==> src/rtl/harvard_pkg.sv <==
// Shared types and decode helpers for the Harvard sequencer.
// Instruction word: [15:11] opcode, [10:8] ALU output selector, [7:0] data address.
package harvard_pkg;

  typedef enum logic [2:0] {
    IDLE,
    FETCH,
    DECODE,
    EXECUTE,
    WRITEBACK,
    HALT,
    PAUSE
  } seqStateT;

  localparam int INSTR_WIDTH = 16;
  localparam int OPC_MSB     = 15;
  localparam int OPC_LSB     = 11;
  localparam int SEL_MSB     = 10;
  localparam int SEL_LSB     = 8;
  localparam int ADDR_MSB    = 7;
  localparam int ADDR_LSB    = 0;

  localparam logic [4:0] OP_NOP   = 5'b00000;
  localparam logic [4:0] OP_LOAD  = 5'b00001;
  localparam logic [4:0] OP_STORE = 5'b00010;
  localparam logic [4:0] OP_JMP   = 5'b01000;
  localparam logic [4:0] OP_JMPC  = 5'b01001;
  // Any opcode with bit 4 set is arithmetic; the ALU interprets the rest.
  localparam int OP_ARITH_BIT = 4;

  // Jump class: the ALU has already resolved any condition into its PC output.
  function automatic logic isJump(input logic [4:0] op);
    return op[4:3] == 2'b01;
  endfunction

  function automatic logic isStore(input logic [4:0] op);
    return op == OP_STORE;
  endfunction

endpackage

==> src/rtl/control_sequencer_if.sv <==
// Sequencer-to-ALU/memory bus. The master side is the sequencer; the slave side
// is the ALU, program ROM and data memory taken together.
interface control_sequencer_if #(
  parameter int PC_WIDTH   = 8,
  parameter int DATA_WIDTH = 16
);
  import harvard_pkg::*;

  logic [PC_WIDTH-1:0]    ProgramAddressOutput;
  logic [INSTR_WIDTH-1:0] ProgramDataInput;
  logic [4:0]             OperandOutput;
  logic [2:0]             OutputSelectorOutput;
  logic [DATA_WIDTH-1:0]  AccumulatorOutput;
  logic [DATA_WIDTH-1:0]  AccumulatorWriteInput;
  logic                   ConditionFlagOutput;
  logic                   ConditionFlagWriteInput;
  logic [PC_WIDTH-1:0]    ProgramCounterInput;
  logic                   EndFlagInput;
  logic [7:0]             DataAddressOutput;
  logic                   DataWriteEnableOutput;

  modport master (
    output ProgramAddressOutput, OperandOutput, OutputSelectorOutput,
           AccumulatorOutput, ConditionFlagOutput, DataAddressOutput,
           DataWriteEnableOutput,
    input  ProgramDataInput, AccumulatorWriteInput, ConditionFlagWriteInput,
           ProgramCounterInput, EndFlagInput
  );

  modport slave (
    input  ProgramAddressOutput, OperandOutput, OutputSelectorOutput,
           AccumulatorOutput, ConditionFlagOutput, DataAddressOutput,
           DataWriteEnableOutput,
    output ProgramDataInput, AccumulatorWriteInput, ConditionFlagWriteInput,
           ProgramCounterInput, EndFlagInput
  );

endinterface

==> src/rtl/sequencer_fsm.sv <==
// Four-phase instruction state machine with registered busy/halted flags.
// SINGLE_STEP_EN adds stepInput and parks in PAUSE after every WRITEBACK.
module sequencer_fsm
  import harvard_pkg::*;
(
  input  logic     clkInput,
  input  logic     resetNInput,
  input  logic     startInput,
`ifdef SINGLE_STEP_EN
  input  logic     stepInput,
`endif
  input  logic     endFlagInput,
  output seqStateT state,
  output logic     busyOutput,
  output logic     haltedOutput
);

  always_ff @(posedge clkInput) begin
    if (!resetNInput) begin
      state        <= IDLE;
      busyOutput   <= 1'b0;
      haltedOutput <= 1'b0;
    end else begin
      case (state)
        IDLE, HALT: if (startInput) begin
          state        <= FETCH;
          busyOutput   <= 1'b1;
          haltedOutput <= 1'b0;
        end
        FETCH:   state <= DECODE;
        DECODE:  state <= EXECUTE;
        EXECUTE: state <= WRITEBACK;
        // End flag is only meaningful here; the ALU raises it alongside its results.
        WRITEBACK: if (endFlagInput) begin
          state        <= HALT;
          busyOutput   <= 1'b0;
          haltedOutput <= 1'b1;
        end else begin
`ifdef SINGLE_STEP_EN
          state      <= PAUSE;
          busyOutput <= 1'b0;
`else
          state      <= FETCH;
`endif
        end
`ifdef SINGLE_STEP_EN
        PAUSE: if (stepInput) begin
          state      <= FETCH;
          busyOutput <= 1'b1;
        end
`endif
        default: begin
          state        <= IDLE;
          busyOutput   <= 1'b0;
          haltedOutput <= 1'b0;
        end
      endcase
    end
  end

endmodule

==> src/rtl/control_sequencer.sv <==
// Harvard instruction sequencer: owns PC, IR, accumulator and condition flag,
// feeds the ALU from IR and commits ALU results in WRITEBACK. Option: SINGLE_STEP_EN.
module control_sequencer
  import harvard_pkg::*;
#(
  parameter int                  PC_WIDTH   = 8,
  parameter int                  DATA_WIDTH = 16,
  parameter logic [PC_WIDTH-1:0] RESET_PC   = '0
) (
  input  logic                 clkInput,
  input  logic                 resetNInput,
  input  logic                 startInput,
`ifdef SINGLE_STEP_EN
  input  logic                 stepInput,
`endif
  output logic                 busyOutput,
  output logic                 haltedOutput,
  control_sequencer_if.master  bus
);

  seqStateT               state;
  logic [PC_WIDTH-1:0]    pc;
  logic [DATA_WIDTH-1:0]  acc;
  logic                   condFlag;
  logic [INSTR_WIDTH-1:0] ir;
  logic                   writeStrobe;
  logic [4:0]             opcode;

  assign opcode = ir[OPC_MSB:OPC_LSB];

  sequencer_fsm u_fsm (
    .clkInput     (clkInput),
    .resetNInput  (resetNInput),
    .startInput   (startInput),
`ifdef SINGLE_STEP_EN
    .stepInput    (stepInput),
`endif
    .endFlagInput (bus.EndFlagInput),
    .state        (state),
    .busyOutput   (busyOutput),
    .haltedOutput (haltedOutput)
  );

  always_ff @(posedge clkInput) begin
    if (!resetNInput) begin
      pc          <= RESET_PC;
      acc         <= '0;
      condFlag    <= 1'b0;
      ir          <= '0;
      writeStrobe <= 1'b0;
    end else begin
      writeStrobe <= 1'b0;
      case (state)
        IDLE, HALT: if (startInput) begin
          pc       <= RESET_PC;
          acc      <= '0;
          condFlag <= 1'b0;
        end
        DECODE:  ir          <= bus.ProgramDataInput;
        // Raised one cycle early so the strobe occupies exactly the WRITEBACK cycle.
        EXECUTE: writeStrobe <= isStore(opcode);
        WRITEBACK: begin
          condFlag <= bus.ConditionFlagWriteInput;
          if (!isStore(opcode) && !isJump(opcode))
            acc <= bus.AccumulatorWriteInput;
          // PC wraps naturally at the top of the ROM.
          pc <= isJump(opcode) ? bus.ProgramCounterInput : pc + 1'b1;
        end
        default: ;
      endcase
    end
  end

  assign bus.ProgramAddressOutput = pc;
  assign bus.OperandOutput        = opcode;
  assign bus.OutputSelectorOutput = ir[SEL_MSB:SEL_LSB];
  assign bus.DataAddressOutput    = ir[ADDR_MSB:ADDR_LSB];
  assign bus.AccumulatorOutput    = acc;
  assign bus.ConditionFlagOutput  = condFlag;
  // Reset asserted during WRITEBACK must suppress the write sampled at that edge.
  assign bus.DataWriteEnableOutput = writeStrobe & resetNInput;

endmodule
==> src/flat_wrapper.sv <==
// flat-port wrapper written by rule: the top's interface ports become plain ports
module control_sequencer_flat import harvard_pkg::*;
#(
  parameter int                  PC_WIDTH   = 8,
  parameter int                  DATA_WIDTH = 16,
  parameter logic [PC_WIDTH-1:0] RESET_PC   = '0
)
  (clkInput, resetNInput, startInput, busyOutput, haltedOutput, bus_ProgramAddressOutput, bus_OperandOutput, bus_OutputSelectorOutput, bus_AccumulatorOutput, bus_ConditionFlagOutput, bus_DataAddressOutput, bus_DataWriteEnableOutput, bus_ProgramDataInput, bus_AccumulatorWriteInput, bus_ConditionFlagWriteInput, bus_ProgramCounterInput, bus_EndFlagInput);
  control_sequencer_if #(.PC_WIDTH(PC_WIDTH), .DATA_WIDTH(DATA_WIDTH)) bus_i ();
  input  logic clkInput;
  input  logic resetNInput;
  input  logic startInput;
  output logic busyOutput;
  output logic haltedOutput;
  output wire logic [$bits(bus_i.ProgramAddressOutput)-1:0] bus_ProgramAddressOutput;
  output wire logic [$bits(bus_i.OperandOutput)-1:0] bus_OperandOutput;
  output wire logic [$bits(bus_i.OutputSelectorOutput)-1:0] bus_OutputSelectorOutput;
  output wire logic [$bits(bus_i.AccumulatorOutput)-1:0] bus_AccumulatorOutput;
  output wire logic [$bits(bus_i.ConditionFlagOutput)-1:0] bus_ConditionFlagOutput;
  output wire logic [$bits(bus_i.DataAddressOutput)-1:0] bus_DataAddressOutput;
  output wire logic [$bits(bus_i.DataWriteEnableOutput)-1:0] bus_DataWriteEnableOutput;
  input wire logic [$bits(bus_i.ProgramDataInput)-1:0] bus_ProgramDataInput;
  input wire logic [$bits(bus_i.AccumulatorWriteInput)-1:0] bus_AccumulatorWriteInput;
  input wire logic [$bits(bus_i.ConditionFlagWriteInput)-1:0] bus_ConditionFlagWriteInput;
  input wire logic [$bits(bus_i.ProgramCounterInput)-1:0] bus_ProgramCounterInput;
  input wire logic [$bits(bus_i.EndFlagInput)-1:0] bus_EndFlagInput;
  assign bus_ProgramAddressOutput = bus_i.ProgramAddressOutput;
  assign bus_OperandOutput = bus_i.OperandOutput;
  assign bus_OutputSelectorOutput = bus_i.OutputSelectorOutput;
  assign bus_AccumulatorOutput = bus_i.AccumulatorOutput;
  assign bus_ConditionFlagOutput = bus_i.ConditionFlagOutput;
  assign bus_DataAddressOutput = bus_i.DataAddressOutput;
  assign bus_DataWriteEnableOutput = bus_i.DataWriteEnableOutput;
  assign bus_i.ProgramDataInput = bus_ProgramDataInput;
  assign bus_i.AccumulatorWriteInput = bus_AccumulatorWriteInput;
  assign bus_i.ConditionFlagWriteInput = bus_ConditionFlagWriteInput;
  assign bus_i.ProgramCounterInput = bus_ProgramCounterInput;
  assign bus_i.EndFlagInput = bus_EndFlagInput;
  control_sequencer #(.PC_WIDTH(PC_WIDTH), .DATA_WIDTH(DATA_WIDTH), .RESET_PC(RESET_PC)) u_core (.clkInput(clkInput), .resetNInput(resetNInput), .startInput(startInput), .busyOutput(busyOutput), .haltedOutput(haltedOutput), .bus(bus_i));
endmodule
==> config.mk <==
export PLATFORM = ihp-sg13g2
export DESIGN_NAME = control_sequencer_flat
export DESIGN_NICKNAME = d
export VERILOG_FILES = /design/src/rtl/harvard_pkg.sv /design/src/rtl/control_sequencer_if.sv /design/src/rtl/sequencer_fsm.sv /design/src/rtl/control_sequencer.sv /design/src/flat_wrapper.sv
export SDC_FILE = /design/constraint.sdc
export NUM_CORES = 1
export LEC_CHECK = 0
export BUFFER_PORTS_ARGS = -buffer_cell sg13g2_buf_4
export CORE_ASPECT_RATIO = 0.8
export CORE_MARGIN = 20
export CORE_UTILIZATION = 42
export DETAILED_ROUTE_END_ITERATION = 16
export GPL_ROUTABILITY_DRIVEN = 0
export MAX_ROUTING_LAYER = Metal4
export PLACE_DENSITY = 0.69
export SYNTH_ARGS = -nofsm -noshare
export SYNTH_HDL_FRONTEND = slang
export SYNTH_SLANG_ARGS = --single-unit
==> constraint.sdc <==
create_clock -name clkInput -period 1.5 [get_ports clkInput]
set_input_delay 0.15 -clock clkInput [delete_from_list [all_inputs] [get_ports clkInput]]
set_output_delay 0.15 -clock clkInput [all_outputs]
set_load 0.01 [all_outputs]
==> ihp-sg13g2_excerpts/config.mk <==
# Some lines of ihp-sg13g2/config.mk
# The design's config.mk overrides what is set with ?=.
export DONT_USE_CELLS += \
sg13g2_lgcp_1 \
sg13g2_sighold \
sg13g2_slgcp_1 \
sg13g2_dfrbp_2
export MIN_ROUTING_LAYER    ?= Metal2
export MAX_ROUTING_LAYER    ?= Metal5
==> ihp-sg13g2_excerpts/tech.lef <==
# Some lines of ihp-sg13g2/lef/sg13g2_tech.lef
LAYER Metal2
  TYPE ROUTING ;
  DIRECTION VERTICAL ;
  PITCH 0.48 ;
  WIDTH 0.20 ;
END Metal2
LAYER Metal3
  TYPE ROUTING ;
  DIRECTION HORIZONTAL ;
  PITCH 0.42 ;
  WIDTH 0.20 ;
END Metal3
LAYER Metal4
  TYPE ROUTING ;
  DIRECTION VERTICAL ;
  PITCH 0.48 ;
  WIDTH 0.20 ;
END Metal4
LAYER Metal5
  TYPE ROUTING ;
  DIRECTION HORIZONTAL ;
  PITCH 0.42 ;
  WIDTH 0.20 ;
END Metal5
# Some lines of ihp-sg13g2/lef/sg13g2_stdcell.lef
SITE CoreSite
  CLASS CORE ;
  SIZE 0.48 BY 3.78 ;
END CoreSite
==> ihp-sg13g2_excerpts/setRC.tcl <==
# Some lines of ihp-sg13g2/setRC.tcl
# kohm/um and pF/um, for estimates until the routed wires are extracted.
set_layer_rc -layer Metal2 -resistance 2.53519E-03 -capacitance 1.69121E-04
set_layer_rc -layer Metal3 -resistance 1.54329E-03 -capacitance 1.82832E-04
set_layer_rc -layer Metal4 -resistance 6.31424E-04 -capacitance 1.66454E-04
set_layer_rc -layer Metal5 -resistance 6.84051E-04 -capacitance 8.57431E-05
set_wire_rc -signal -resistance 2.07259E-03 -capacitance 1.73072E-04
set_wire_rc -clock -resistance 2.48603E-03 -capacitance 1.44812E-04
==> ihp-sg13g2_excerpts/cells.lib <==
/* Parts of the Liberty data used for synthesis and timing (excerpt, values as in the source). It
   holds, for a selection of cell families, the type with the most total area after synthesis of the
   first run. It also covers part of the worst setup path after synthesis of the first run. Delay
   tables are given for some arcs of that path, cut to the rows and columns near its slews and
   loads. Of an arc's conditions, only those that set its delay on the path are kept. Further tables
   are examples, with their first few index points only. Other cells, attributes and tables are
   omitted. */
/* ihp-sg13g2/lib/sg13g2_stdcell_typ_1p20V_25C.lib */
library (sg13g2_stdcell_typ_1p20V_25C) {
  delay_model : table_lookup;
  capacitive_load_unit (1,pf);
  leakage_power_unit : "1pW";
  time_unit : "1ns";
  voltage_unit : "1V";
  nom_temperature : 25;
  nom_voltage : 1.2;
  operating_conditions (sg13g2_stdcell_typ_1p20V_25C) {
    process : 1;
    temperature : 25;
    voltage : 1.2;
  }
  power_lut_template (POWER_7x7ds1) {
    variable_1 : input_transition_time;
    variable_2 : total_output_net_capacitance;
  }
  lu_table_template (TIMING_DELAY_7x7ds1) {
    variable_1 : input_net_transition;
    variable_2 : total_output_net_capacitance;
  }
  power_lut_template (passive_POWER_7x1ds1) {
    variable_1 : input_transition_time;
  }
  cell (sg13g2_a21oi_1) {
    area : 9.072;
    cell_leakage_power : 114.477;
    pin (Y) {
      direction : "output";
      function : "!((A1*A2)+B1)";
    }
    pin (A1) {
      direction : "input";
      capacitance : 0.00301392;
    }
    pin (A2) {
      direction : "input";
      capacitance : 0.00304949;
    }
    pin (B1) {
      direction : "input";
      capacitance : 0.00287829;
    }
  }
  cell (sg13g2_buf_16) {
    area : 45.36;
    pin (X) {
      direction : "output";
      function : "A";
      timing () {
        related_pin : "A";
        timing_sense : positive_unate;
        timing_type : combinational;
        cell_fall (TIMING_DELAY_7x7ds1) {
          index_1 ("0.0186, 0.0966");
          index_2 ("0.001, 0.3744");
          values ( \
            "0.0631229, 0.12956", \
            "0.100157, 0.167888" \
          );
        }
      }
    }
    pin (A) {
      direction : "input";
      capacitance : 0.0170499;
    }
  }
  cell (sg13g2_buf_8) {
    area : 23.5872;
    pin (X) {
      direction : "output";
      function : "A";
      timing () {
        related_pin : "A";
        timing_sense : positive_unate;
        timing_type : combinational;
        cell_rise (TIMING_DELAY_7x7ds1) {
          index_1 ("0.174, 0.3294");
          index_2 ("0.001, 0.1872, 0.312");
          values ( \
            "0.118276, 0.194256, 0.23788", \
            "0.153844, 0.234287, 0.277558" \
          );
        }
      }
    }
    pin (A) {
      direction : "input";
      capacitance : 0.00856578;
    }
  }
  cell (sg13g2_dfrbpq_1) {
    area : 48.9888;
    cell_leakage_power : 510.516;
    pin (Q) {
      direction : "output";
      function : "IQ";
      timing () {
        related_pin : "CLK";
        timing_sense : non_unate;
        timing_type : rising_edge;
        cell_fall (TIMING_DELAY_7x7ds1) {
          index_1 ("0.0186, 0.0966");
          index_2 ("0.001, 0.0234");
          values ( \
            "0.154285, 0.209118", \
            "0.191894, 0.246853" \
          );
        }
      }
    }
    pin (CLK) {
      direction : "input";
      capacitance : 0.00276968;
      internal_power () {
        rise_power (passive_POWER_7x1ds1) {
          index_1 ("0.0186, 0.0966, 0.174");
          values ( \
            "0.0110468, 0.0106605, 0.0106869" \
          );
        }
      }
    }
    pin (D) {
      direction : "input";
      capacitance : 0.00141962;
    }
    pin (RESET_B) {
      direction : "input";
      capacitance : 0.00508666;
    }
    ff (IQ,IQN) {
      clear : "RESET_B'";
      clocked_on : "CLK";
      next_state : "D";
    }
  }
  cell (sg13g2_nand2_1) {
    area : 7.2576;
    cell_leakage_power : 81.2456;
    pin (Y) {
      direction : "output";
      function : "!(A*B)";
    }
    pin (A) {
      direction : "input";
      capacitance : 0.00288593;
    }
    pin (B) {
      direction : "input";
      capacitance : 0.00297812;
    }
  }
  cell (sg13g2_nand2b_2) {
    area : 14.5152;
    pin (Y) {
      direction : "output";
      function : "!(!A_N*B)";
      timing () {
        related_pin : "A_N";
        timing_sense : positive_unate;
        timing_type : combinational;
        cell_fall (TIMING_DELAY_7x7ds1) {
          index_1 ("0.0186, 0.0966, 0.174");
          index_2 ("0.001, 0.0468");
          values ( \
            "0.0842136, 0.188233", \
            "0.122387, 0.226631", \
            "0.148539, 0.254066" \
          );
        }
      }
    }
    pin (A_N) {
      direction : "input";
      capacitance : 0.00219968;
    }
    pin (B) {
      direction : "input";
      capacitance : 0.00561566;
    }
  }
  cell (sg13g2_nand3_1) {
    area : 9.072;
    pin (Y) {
      direction : "output";
      function : "!(A*B*C)";
      timing () {
        related_pin : "C";
        timing_sense : negative_unate;
        timing_type : combinational;
        cell_fall (TIMING_DELAY_7x7ds1) {
          index_1 ("0.0186, 0.0966");
          index_2 ("0.001, 0.0234, 0.039");
          values ( \
            "0.0571511, 0.192513, 0.285443", \
            "0.0828929, 0.223763, 0.317191" \
          );
        }
      }
    }
    pin (A) {
      direction : "input";
      capacitance : 0.00287977;
    }
    pin (B) {
      direction : "input";
      capacitance : 0.00300949;
    }
    pin (C) {
      direction : "input";
      capacitance : 0.00297917;
    }
  }
  cell (sg13g2_nor3_2) {
    area : 16.3296;
    pin (Y) {
      direction : "output";
      function : "!(A+B+C)";
      timing () {
        related_pin : "C";
        timing_sense : negative_unate;
        timing_type : combinational;
        cell_rise (TIMING_DELAY_7x7ds1) {
          index_1 ("0.0186, 0.0966");
          index_2 ("0.001, 0.0468, 0.078");
          values ( \
            "0.0462979, 0.253526, 0.390759", \
            "0.0695274, 0.282839, 0.420789" \
          );
        }
      }
    }
    pin (A) {
      direction : "input";
      capacitance : 0.00575969;
    }
    pin (B) {
      direction : "input";
      capacitance : 0.0057518;
    }
    pin (C) {
      direction : "input";
      capacitance : 0.00557185;
    }
  }
  cell (sg13g2_o21ai_1) {
    area : 9.072;
    cell_leakage_power : 126.64;
    pin (Y) {
      direction : "output";
      function : "!((A1+A2)*B1)";
      timing () {
        related_pin : "B1";
        timing_sense : negative_unate;
        timing_type : combinational;
        when : "(!A1 * A2)";
        cell_rise (TIMING_DELAY_7x7ds1) {
          index_1 ("0.0186, 0.0966");
          index_2 ("0.001, 0.0234");
          values ( \
            "0.0262113, 0.103863", \
            "0.049992, 0.147256" \
          );
        }
      }
      internal_power () {
        related_pin : "B1";
        rise_power (POWER_7x7ds1) {
          index_1 ("0.0186, 0.0966, 0.174");
          index_2 ("0.001, 0.0234");
          values ( \
            "0.00172614, 0.00224959", \
            "0.00156982, 0.00200902", \
            "0.00172095, 0.00186158" \
          );
        }
      }
    }
    pin (A1) {
      direction : "input";
      capacitance : 0.00337155;
    }
    pin (A2) {
      direction : "input";
      capacitance : 0.0033406;
    }
    pin (B1) {
      direction : "input";
      capacitance : 0.00320963;
    }
  }
}
## Word-level counts from Yosys, hierarchy flattened

Index checks and enable logic that the tools add are counted.
Widths: inputs -> output; s select.

| operators by class | value |
|---|---|
| $add $sub $neg | 1 |
| equal/unequal tests | 10 |
| multiplexer cells | 16 |
| bitwise logic cells | 2 |
| reduce and logical (&&, ||, !) cells | 11 |

Operator list:

| operator | number |
|---|---|
| $mux 16 | 2 |
| $pmux 16 s2 | 1 |
| $mux 8 | 2 |
| $pmux 8 s2 | 1 |
| $pmux 3 s5 | 1 |
| $add 8x1->8 const B | 1 |
| $eq 3x2->1 const B | 2 |
| $eq 3x3->1 const B | 2 |
| $mux 3 | 2 |
| $pmux 1 s3 | 2 |
| $reduce_and 3->1 | 2 |
| $eq 5x2->1 const B | 1 |
| $mux 1 | 4 |
| $ne 2x2->1 const B | 2 |
| $reduce_and 2->1 | 2 |
| $eq 3x1->1 const B | 1 |
| $logic_not 3->1 | 1 |
| $reduce_or 3->1 | 1 |
| $eq 2x1->1 const B | 1 |
| $logic_not 1->1 | 2 |
| $ne 2x1->1 const B | 1 |
| $pmux 1 s2 | 1 |
| $reduce_bool 2->1 | 1 |
| $reduce_or 2->1 | 1 |
| other kinds (3) | 3 |

| storage, ports and cells | value |
|---|---|
| register bits | 47 |
| word-level logic and storage cells | 48 |

## Logic depth before layout (Yosys ltp)

Gate-level depths: netlist of the first run.

| depth | value |
|---|---|
| depth in word-level cells | 5 |
| depth in mapped cells | 7 |
| depth with buffers taken out | 5 |

## Modules after synthesis

Synthesis of the first run repeated with hierarchy kept, for this count alone.

| second synthesis, totals | value |
|---|---|
| cells, all modules | 299 |
| area total of the unflattened synthesis | 4782.4 um2 |

By module, submodules not included:

| module | times used | cells each | area an instance (um2) | sequential area each (um2) |
|---|---|---|---|---|
| control_sequencer | 1 | 262 | 4176.5 | 2057.5 |
| sequencer_fsm | 1 | 37 | 605.9 | 244.9 |

## Least setup slack after synthesis of the first run

No wires, ideal clock.

| path | value |
|---|---|
| kind | register to register |
| from | reg u_core.u_fsm.state[0] |
| to | reg u_core.acc[10], in the netlist u_core.bus.AccumulatorOutput[10] |
| setup time | 0.127 ns |
| arrival | 0.882 ns |
| path slack | 0.492 ns |
| cell stages (with the launch flop) | 7 |
| buffers on the path | 2 |
| path through | dfrbpq_1 -> buf_16 -> nand2b_2 -> nor3_2 -> buf_8 -> nand3_1 -> o21ai_1 |

| on the way | value |
|---|---|
| longest elaborated chain between the ends | 4 |

Ends and longest elaborated chain:

| element | RTL line | RTL |
|---|---|---|
| start, declared | sequencer_fsm.sv:13 | `output seqStateT state,` |
| start signal, assigned | sequencer_fsm.sv:20 | `state <= IDLE;` |
| start signal, assigned | sequencer_fsm.sv:26 | `state <= FETCH;` |
| start signal, assigned | sequencer_fsm.sv:30 | `FETCH: state <= DECODE;` |
| $eq 3x3->1 / $logic_not 3->1 (equally long branches) | control_sequencer.sv:53 | `case (state)` |
| $reduce_or 2->1 | control_sequencer.sv:53 |  |
| $ne 2x2->1 (no source line) / $reduce_bool 2->1 (equally long branches) | -- |  |
| $reduce_and 3->1 (no source line) | -- |  |
| end signal, assigned | control_sequencer.sv:65 | `acc <= bus.AccumulatorWriteInput;` |
| end, declared | control_sequencer.sv:23 | `logic [DATA_WIDTH-1:0] acc;` |

Parallel ways exist; a longest one is shown, timed or not.
A chain may end at the register's enable or synchronous reset.

## Final worst setup path of the first run

| path | value |
|---|---|
| from | reg u_core.u_fsm.state[2] |
| to | reg u_core.acc[7], in the netlist u_core.bus.AccumulatorOutput[7] |

Same word-level chain as after synthesis.

## The excerpt's cells in the synthesized netlist of the first run

Cells by type:

| cell type | number | area of all instances (um2) |
|---|---|---|
| dfrbpq_1 | 47 | 2302.5 |
| o21ai_1 | 27 | 244.9 |
| nand2_1 | 32 | 232.2 |
| a21oi_1 | 24 | 217.7 |
| nand3_1 | 20 | 181.4 |
| buf_8 | 6 | 141.5 |
| buf_16 | 1 | 45.4 |
| nor3_2 | 2 | 32.7 |
| nand2b_2 | 1 | 14.5 |
| other types (21) | 100 | 908.8 |
| total | 260 | 4321.7 |

## Slew, load and delay along the worst setup path after synthesis of the first run

No wires, ideal clock.

| start of the path | value |
|---|---|
| kind | register to register |
| clock arrival at the launching flip-flop | 0.0000 ns |

Arc by arc:

| cell type | arc | transitions | input transition (ns) | output load (pF) | cell delay (ns) | arrival at the output (ns) |
|---|---|---|---|---|---|---|
| dfrbpq_1 | CLK to Q | rise to fall | 0.0000 | 0.0197 | 0.1910 | 0.1910 |
| buf_16 | A to X | fall to fall | 0.0680 | 0.0337 | 0.0925 | 0.2835 |
| nand2b_2 | A_N to Y | fall to fall | 0.0239 | 0.0169 | 0.1230 | 0.4064 |
| nor3_2 | C to Y | fall to rise | 0.0783 | 0.0333 | 0.2136 | 0.6201 |
| buf_8 | A to X | rise to rise | 0.2429 | 0.0312 | 0.1467 | 0.7668 |
| nand3_1 | C to Y | rise to fall | 0.0390 | 0.0031 | 0.0768 | 0.8436 |
| o21ai_1 | B1 to Y | fall to rise | 0.0519 | 0.0014 | 0.0380 | 0.8816 |

| at the end point | value |
|---|---|
| arrival | 0.8816 ns |
| required time | 1.3732 ns |
| path slack | 0.4916 ns |

==> results.cfg, run 1 <==
[synth]
ys.warnings.count = 1
synth_cells = 260
post_synth_num_cell_types = 30
mean_instance_size_in_the_synthesized_netlist_um2 = 16.6
dominantRegCellSynth = dfrbpq_1
synth.yosys.seq_area_share_pct = 53.3
netlist_area_mm2 = 0.00432
yosys_register_bits = 47

[sta]
worst-slew-pin-transition_ns = 0.247
report.final.hold_viol_count = 0
timing.final.setup_violations = 0
finalMaxSlewViolations = 0
fin_tns_setup_ns = 0
post_route_fraction_of_the_period_consumed_by_the_critical_path_pct = 77.4
fanout_violations = 0
finalCriticalPeriod_ns = 1.16
grt_setup_unrepaired = false
slew-limit-headroom_pct = 90.1
finalClockSkew_ns = 0.00333
clock.fmax_mhz = 862

[clocking]
cts_max_path_buffers = 2
clkSinkCount = 47
clk_transition_reported_paths_ns = 0.05
cts_tree = done
postCtsSetupBuffers = 0
clockRootBuffer = buf_4
post_cts_hold_buffer_count = 0
worst_skew_pair.late_latency_ns = 0.23
cts_buffers = 9
ctsHtreeMaxLevel = 3
cts.repair.resized = 0

[global_routing]
grt_start_max_net_pins = 9
grt_antenna_before_repair = 0
grtUsagemetal3_pct = 10.2
first_global_vias = 2374
grt_busiest_layer = Metal2
globalRoutemetal2Util_pct = 18.3
globalRouteTotalUtil_pct = 9.55
grt.overflow.total = 0
grt_first_pass_wirelength_um = 15500
gr-usage-metal4_pct = 0

[critical_path]
critPathRequiredTime_ns = 1.61
crit_family = simple AND/OR/NAND/NOR gates
crit_chain = nor2b_1 -> a22oi_1 -> nor2_2 -> buf_1 -> o21ai_1
setup.worst_path.class = register to register
critical_path.slowest_cell = dfrbpq_1
worst_setup_path_start_kind = register
endpoint_kind = register
cpPeakStageDelay_ns = 0.27
cp.buffers_inverters = 1
critical_path_fanout_max = 8
worstPathArrival_ns = 1.27

[floorplanning]
start_util_pct = 44.1
placement_rows = 23
io_pins = 89
design.die.area_mm2 = 0.0201
floorplan.die.height_um = 131
chipWidth_um = 153
nWellTaps = 0
fp.coreArea_mm2 = 0.00981

[worst_hold_path]
holdCritPathClass = input port to register

[routing]
vias = 2196
post_drt_via_cell_ratio = 5.32
initialDrtViolationCount = 96
drt_pre_antenna_iters = 4
detailed_route_wire_length_um = 9770
routedWlPerCell_um = 23.6
metal3RoutedLength_um = 4140
drcViolationCount = 0
metal2_length_um = 5430
route.antenna.remaining_nets = 0
wl_metal4_um = 193

[final_layout]
layout_commonest_cell = buf_4
most-common-layout-cells = buf_4 (97), dfrbpq_1 (47), tiehi (47)
final_net_count = 459
post-route-cell-area_mm2 = 0.00599
drive_above_1_share_pct = 25.2
area.growth.synth_to_final_pct = 38.6
antenna-diode-count = 0
fillCellCount = 529
utilization_pct = 61.1

[placement]
dpl_cell_area_mm2 = 0.00585
post-dp-hpwl_um = 8070
io_buffers = 88

[power]
total_leakage_power_nw = 273
power.density_mw_per_mm2 = 437
peakVddDrop_mv = 6.77

[status]
outcome = finished clean

[flow_run]
cap_violations = 0
## final timing paths
check	from	end	slack, ns	cells past startpoint
hold / removal	bus_AccumulatorWriteInput[3]	u_core.bus.AccumulatorOutput[3]$_SDFFE_PN0P_	0.08	3
hold reg to reg	u_core.bus.AccumulatorOutput[6]$_SDFFE_PN0P_	u_core.bus.AccumulatorOutput[6]$_SDFFE_PN0P_	0.30	2
setup / recovery	u_core.u_fsm.state[2]$_SDFFE_PN0P_	u_core.bus.AccumulatorOutput[7]$_SDFFE_PN0P_	0.34	5
setup reg to reg	u_core.u_fsm.state[2]$_SDFFE_PN0P_	u_core.bus.AccumulatorOutput[7]$_SDFFE_PN0P_	0.34	5
## registers in the layout, summed over array words and instances (netlist names)
register                         cells
u_core.ir                           16
u_core.bus.ProgramAddressOutput      8
u_core.u_fsm.haltedOutput            1
u_core.bus.AccumulatorOutput        16
u_core.u_fsm.busyOutput              1
u_core.u_fsm.state                   3
u_core.writeStrobe                   1
u_core.bus.ConditionFlagOutput       1
## synthesized netlist by cell type, types with 2 or more instances
library cell,n,area (um2)
a21o_1,6,76.2
a21oi_1,24,218
a22oi_1,5,54.2
and2_1,3,27.2
and3_1,3,38.1
buf_1,6,43.5
buf_2,2,18.1
buf_8,6,142
dfrbpq_1,47,2300
inv_1,8,43.5
nand2_1,32,232
nand2b_1,14,127
nand3_1,20,181
nand4_1,3,32.7
nor2_1,20,145
nor2_2,2,21.8
nor2b_1,9,81.6
nor3_1,8,72.6
nor3_2,2,32.7
nor4_1,2,21.8
o21ai_1,27,245
or2_1,2,18.1
xnor2_1,2,29.0
## routing by layer
metal   up-vias  share of wire [%]
Metal1     1179                  -
Metal2      975                 56
Metal3       42                 42
Metal4        0                2.0
Metal5        -                  0
## per-stage QoR
stage	setup WS [ns]	hold WS (ns)	std cells	power, mW
after CTS	0.331	0.0610	413	2.64
after global routing	0.241	0.0535	413	2.72
after detailed placement	0.352	0.290	403	2.15
final	0.339	0.0750	413	2.62
after floorplan	0.492	0.249	306	2.01
after global placement	0.395	0.286	403	2.14
## tightest hold or removal path: stages
cell and delay (ns):
buf_4 0.06, nand3_1 0.03, o21ai_1 0.04
## power by group
part	switching [mW]	internal, mW
registers	0.0262	1.76
logic	0.167	0.170
clock network	0.271	0.223
## cell type report
type / instances / area (um2) / share of cell area (%)
clock buffer: 9 / 131 / 2.18
clock inverter: 1 / 5.44 / 0.0909
inverter: 9 / 50.8 / 0.848
multi-input combinational: 187 / 1700 / 28.4
sequential: 47 / 2300 / 38.4
tie: 47 / 341 / 5.70
timing repair buffer: 113 / 1460 / 24.4
## kinds of logic after synthesis
logic type                after synthesis  share of synthesized area, %
AOI/OAI and AO/OA                      63                          14.1
xor gates and xnor gates                3                          1.01
buffers and inverters                  25                          7.26
DFF                                    47                          53.3
other                                   1                         0.168
and+or+nand+nor                       121                          24.2
(Power assumes the default switching activity.)
==> run 2, diff against run 1 <==
--- a/config.mk
+++ b/config.mk
@@ -5,6 +5,7 @@
 export SDC_FILE = /design/constraint.sdc
 export NUM_CORES = 1
 export LEC_CHECK = 0
+export ABC_AREA = 1
 export BUFFER_PORTS_ARGS = -buffer_cell sg13g2_buf_4
 export CORE_ASPECT_RATIO = 0.8
 export CORE_MARGIN = 20
@@ -12,7 +13,7 @@
 export DETAILED_ROUTE_END_ITERATION = 16
 export GPL_ROUTABILITY_DRIVEN = 0
 export MAX_ROUTING_LAYER = Metal4
-export PLACE_DENSITY = 0.69
+export PLACE_DENSITY = 0.72
 export SYNTH_ARGS = -nofsm -noshare
 export SYNTH_HDL_FRONTEND = slang
 export SYNTH_SLANG_ARGS = --single-unit
==> constraint.sdc (replaced) <==
create_clock -name clkInput -period 0.95 [get_ports clkInput]
set_input_delay 0.095 -clock clkInput [delete_from_list [all_inputs] [get_ports clkInput]]
set_output_delay 0.095 -clock clkInput [all_outputs]
set_load 0.01 [all_outputs]
==> run 2 against run 1 <==
  * The run now ends with setup timing unresolved
  * Sequential power is 84% higher
  * Worst setup slack got worse by 0.41 ns
  * First-iteration DRC count fell by 16%
  * Largest power group unchanged
  * Critical endpoint is now u_core.bus.AccumulatorOutput[15]$_SDFFE_PN0P_
  * Critical path depth up 5
  * Sequential share of layout area decreased by 4.8 points
  * Final area is 15% higher
  * Fmax is 14% higher
  * Hold slack worse by 0.044 ns
  * Clock power increased by 78%
  * Synthesized cell count shrank 1.2%
==> results.cfg, run 2 <==
[synth]
synth_compound_area_share_pct = 16.9
netlist_area_mm2 = 0.00421
synth_area_leader_cell = dfrbpq_1
synth.yosys.seq_area_share_pct = 54.7
synth_common_cells = a21oi_1 (51), dfrbpq_1 (47), inv_1 (26)
post_synth_num_cell_types = 25
yosysMostFrequentCell = a21oi_1
ys.warnings.count = 1
dominantRegCellSynth = dfrbpq_1
yosysTopAreaCellShare_pct = 54.7
largest_family_of_logic_cells_by_synthesized_area = simple AND/OR/NAND/NOR gates
yosys_register_bits = 47
synthMuxAreaShare_pct = 0
yosys.area_share.simple_pct = 19.6
synthXorXnorAreaFrac_pct = 1.03
synth_cells = 257
mean_instance_size_in_the_synthesized_netlist_um2 = 16.4
synthTopCellsByArea = dfrbpq_1 (55%), a21oi_1 (11%), o21ai_1 (4.7%)

[clocking]
cts_max_path_buffers = 2
worst_skew_pair.late_latency_ns = 0.24
clk_transition_reported_paths_ns = 0.05
clkSinkCount = 47
post_cts_hold_buffer_count = 0
cts_buffers = 9
cts_tree = done
clockRootBuffer = buf_4
ctsHtreeMaxLevel = 3

[critical_path]
critPathRequiredTime_ns = 1.05
critical_path.slowest_cell = dfrbpq_2
critical_path.endpoint = u_core.bus.AccumulatorOutput[15]$_SDFFE_PN0P_
critical_path_fanout_max = 6
endpoint_kind = register
worstPathArrival_ns = 1.13
timing.rr.end = u_core.bus.AccumulatorOutput[15]$_SDFFE_PN0P_
timing.reg2reg.worst_path_depth = 10
worst_setup_path_start_kind = register
cp.buffers_inverters = 3
r2r_setup_slack_ns = -0.07
crit_chain = inv_4 -> nand2_2 -> nand2_2 -> nor3_2 -> nor2_2 -> nand2_2 -> inv_4 -> buf_16 -> nor2_2 -> nor3_2
critical_path.most_common_cell = nand2_2
setup.worst_path.start = u_core.u_fsm.state[2]$_SDFFE_PN0P_
r2r_start = u_core.u_fsm.state[2]$_SDFFE_PN0P_
path_depth = 10
crit_family = simple AND/OR/NAND/NOR gates
setup.worst_path.class = register to register
cpPeakStageDelay_ns = 0.20

[final_layout]
antenna-diode-count = 0
most-common-layout-cells = buf_4 (99), tiehi (47), a21oi_1 (46)
final_cells = 453
layout_commonest_cell = buf_4
post-route-cell-area_mm2 = 0.00686
drive_above_1_share_pct = 41.5
utilization_pct = 74.1
fillCellCount = 423
area.growth.synth_to_final_pct = 63.0
final_net_count = 493

[status]
failed_checks = setup timing
outcome = finished with violations

[power]
total_power_mw = 6.23
peakVddDrop_mv = 7.63
total_leakage_power_nw = 208
power.density_mw_per_mm2 = 908

[sta]
grt_setup_unrepaired = true
finalClockSkew_ns = 0.00743
worst-slew-pin-transition_ns = 0.217
fin_tns_setup_ns = -0.673
whs_ns = 0.0313
timing.final.setup_violations = 21
slew-limit-headroom_pct = 91.4
final.setup.worst_slack_ns = -0.0715
finalMaxSlewViolations = 0
fanout_violations = 0
report.final.hold_viol_count = 0
clock.fmax_mhz = 979
finalCriticalPeriod_ns = 1.02
post_route_fraction_of_the_period_consumed_by_the_critical_path_pct = 108

[global_routing]
grt_first_pass_wirelength_um = 15600
globalRouteTotalUtil_pct = 10.1
grt_start_max_net_pins = 9
grt.overflow.total = 0
grt_antenna_before_repair = 0
first_global_vias = 2403

[placement]
io_buffers = 88
dpl_worst_slack_ns = -0.0678
post-dp-hpwl_um = 8120
dpl_cell_area_mm2 = 0.00619
dp_cells = 427

[routing]
initialDrtViolationCount = 81
post_drt_via_cell_ratio = 4.93
routedWlPerCell_um = 22.6
drt_pre_antenna_iters = 4
detailed_route_wire_length_um = 10200
drcViolationCount = 0
vias = 2234
route.antenna.remaining_nets = 0

[floorplanning]
chipWidth_um = 152
floorplan.die.height_um = 130
start_util_pct = 45.5
io_pins = 89
placement_rows = 22
nWellTaps = 0
design.die.area_mm2 = 0.0197
fp.coreArea_mm2 = 0.00926

[flow_run]
cap_violations = 0

[worst_hold_path]
holdCritPathClass = input port to register
[run 2: changes by cell type in the layout (fill, tap and decap cells not counted), sizes merged, moves of 3 or more]
cell | previous run | this run
nand3 | 20 | 7
o21ai | 27 | 22
nand2 | 32 | 27
nor2b | 9 | 0
nand2b | 15 | 6
a21o | 6 | 3
and2 | 3 | 0
a22oi | 5 | 1
buf | 122 | 162
nor3 | 10 | 20
and3 | 3 | 0
a21oi | 24 | 51
inv | 10 | 32
[run 2: report_power, final]
group / total, mW / switching (mW) / internal (mW)
logic: 2.07 / 0.936 / 1.13
registers: 3.28 / 0.149 / 3.14
clock network: 0.880 / 0.458 / 0.422
total: 6.23 / 1.54 / 4.69
[run 2: kinds of logic (layout without fill, tap and decap cells)]
family,Yosys count,after routing
buf+inv,44,194
simple gates,85,85
other cells,1,47
xor+xnor,3,3
compound gates,77,77
flops,47,47
[run 2: cell type report]
class / count / area [um2] / share of cell area [%]
Clock inverter: 1 / 5.44 / 0.0793
Sequential cell: 47 / 2310 / 33.7
Tie cell: 47 / 341 / 4.97
Timing Repair Buffer: 147 / 2090 / 30.5
Clock buffer: 15 / 174 / 2.54
Inverter: 31 / 212 / 3.09
Multi-Input combinational cell: 165 / 1730 / 25.2
[run 2: timing repair]
item | in CTS | in global routing
setup buffers | 5 | 9
pin swaps | 11 | 19
resized for setup | 33 | 31
gates cloned | 0 | 0
setup endpoints to repair | 35 | 41
[run 2: worst min-delay path by stage]
stage | from | endpoint | cells after the start
after floorplan | bus_ConditionFlagWriteInput | u_core.bus.ConditionFlagOutput$_SDFFE_PN0P_ | 2
after global placement | resetNInput | u_core.ir[14]$_SDFFE_PN0P_ | 3
after detailed placement | resetNInput | u_core.ir[14]$_SDFFE_PN0P_ | 3
after CTS | bus_ConditionFlagWriteInput | u_core.bus.ConditionFlagOutput$_SDFFE_PN0P_ | 3
after global routing | bus_ConditionFlagWriteInput | u_core.bus.ConditionFlagOutput$_SDFFE_PN0P_ | 3
final | bus_ConditionFlagWriteInput | u_core.bus.ConditionFlagOutput$_SDFFE_PN0P_ | 3
[run 2: tightest hold or removal path, cell delays in order]
cell,delay (ns)
buf_4,0.06
nand2_1,0.03
a21oi_1,0.05
[run 2: metal layers]
| layer | share of wire [%] | global-route usage, % | up-vias | wire length, um |
|---|---|---|---|---|
| Metal3 | 44 | 11.0 | 12 | 4490 |
| Metal1 | - | - | 1233 | - |
| Metal2 | 56 | 18.9 | 989 | 5710 |
| Metal5 | 0 | - | - | 0 |
| Metal4 | 0.40 | 0 | 0 | 41 |
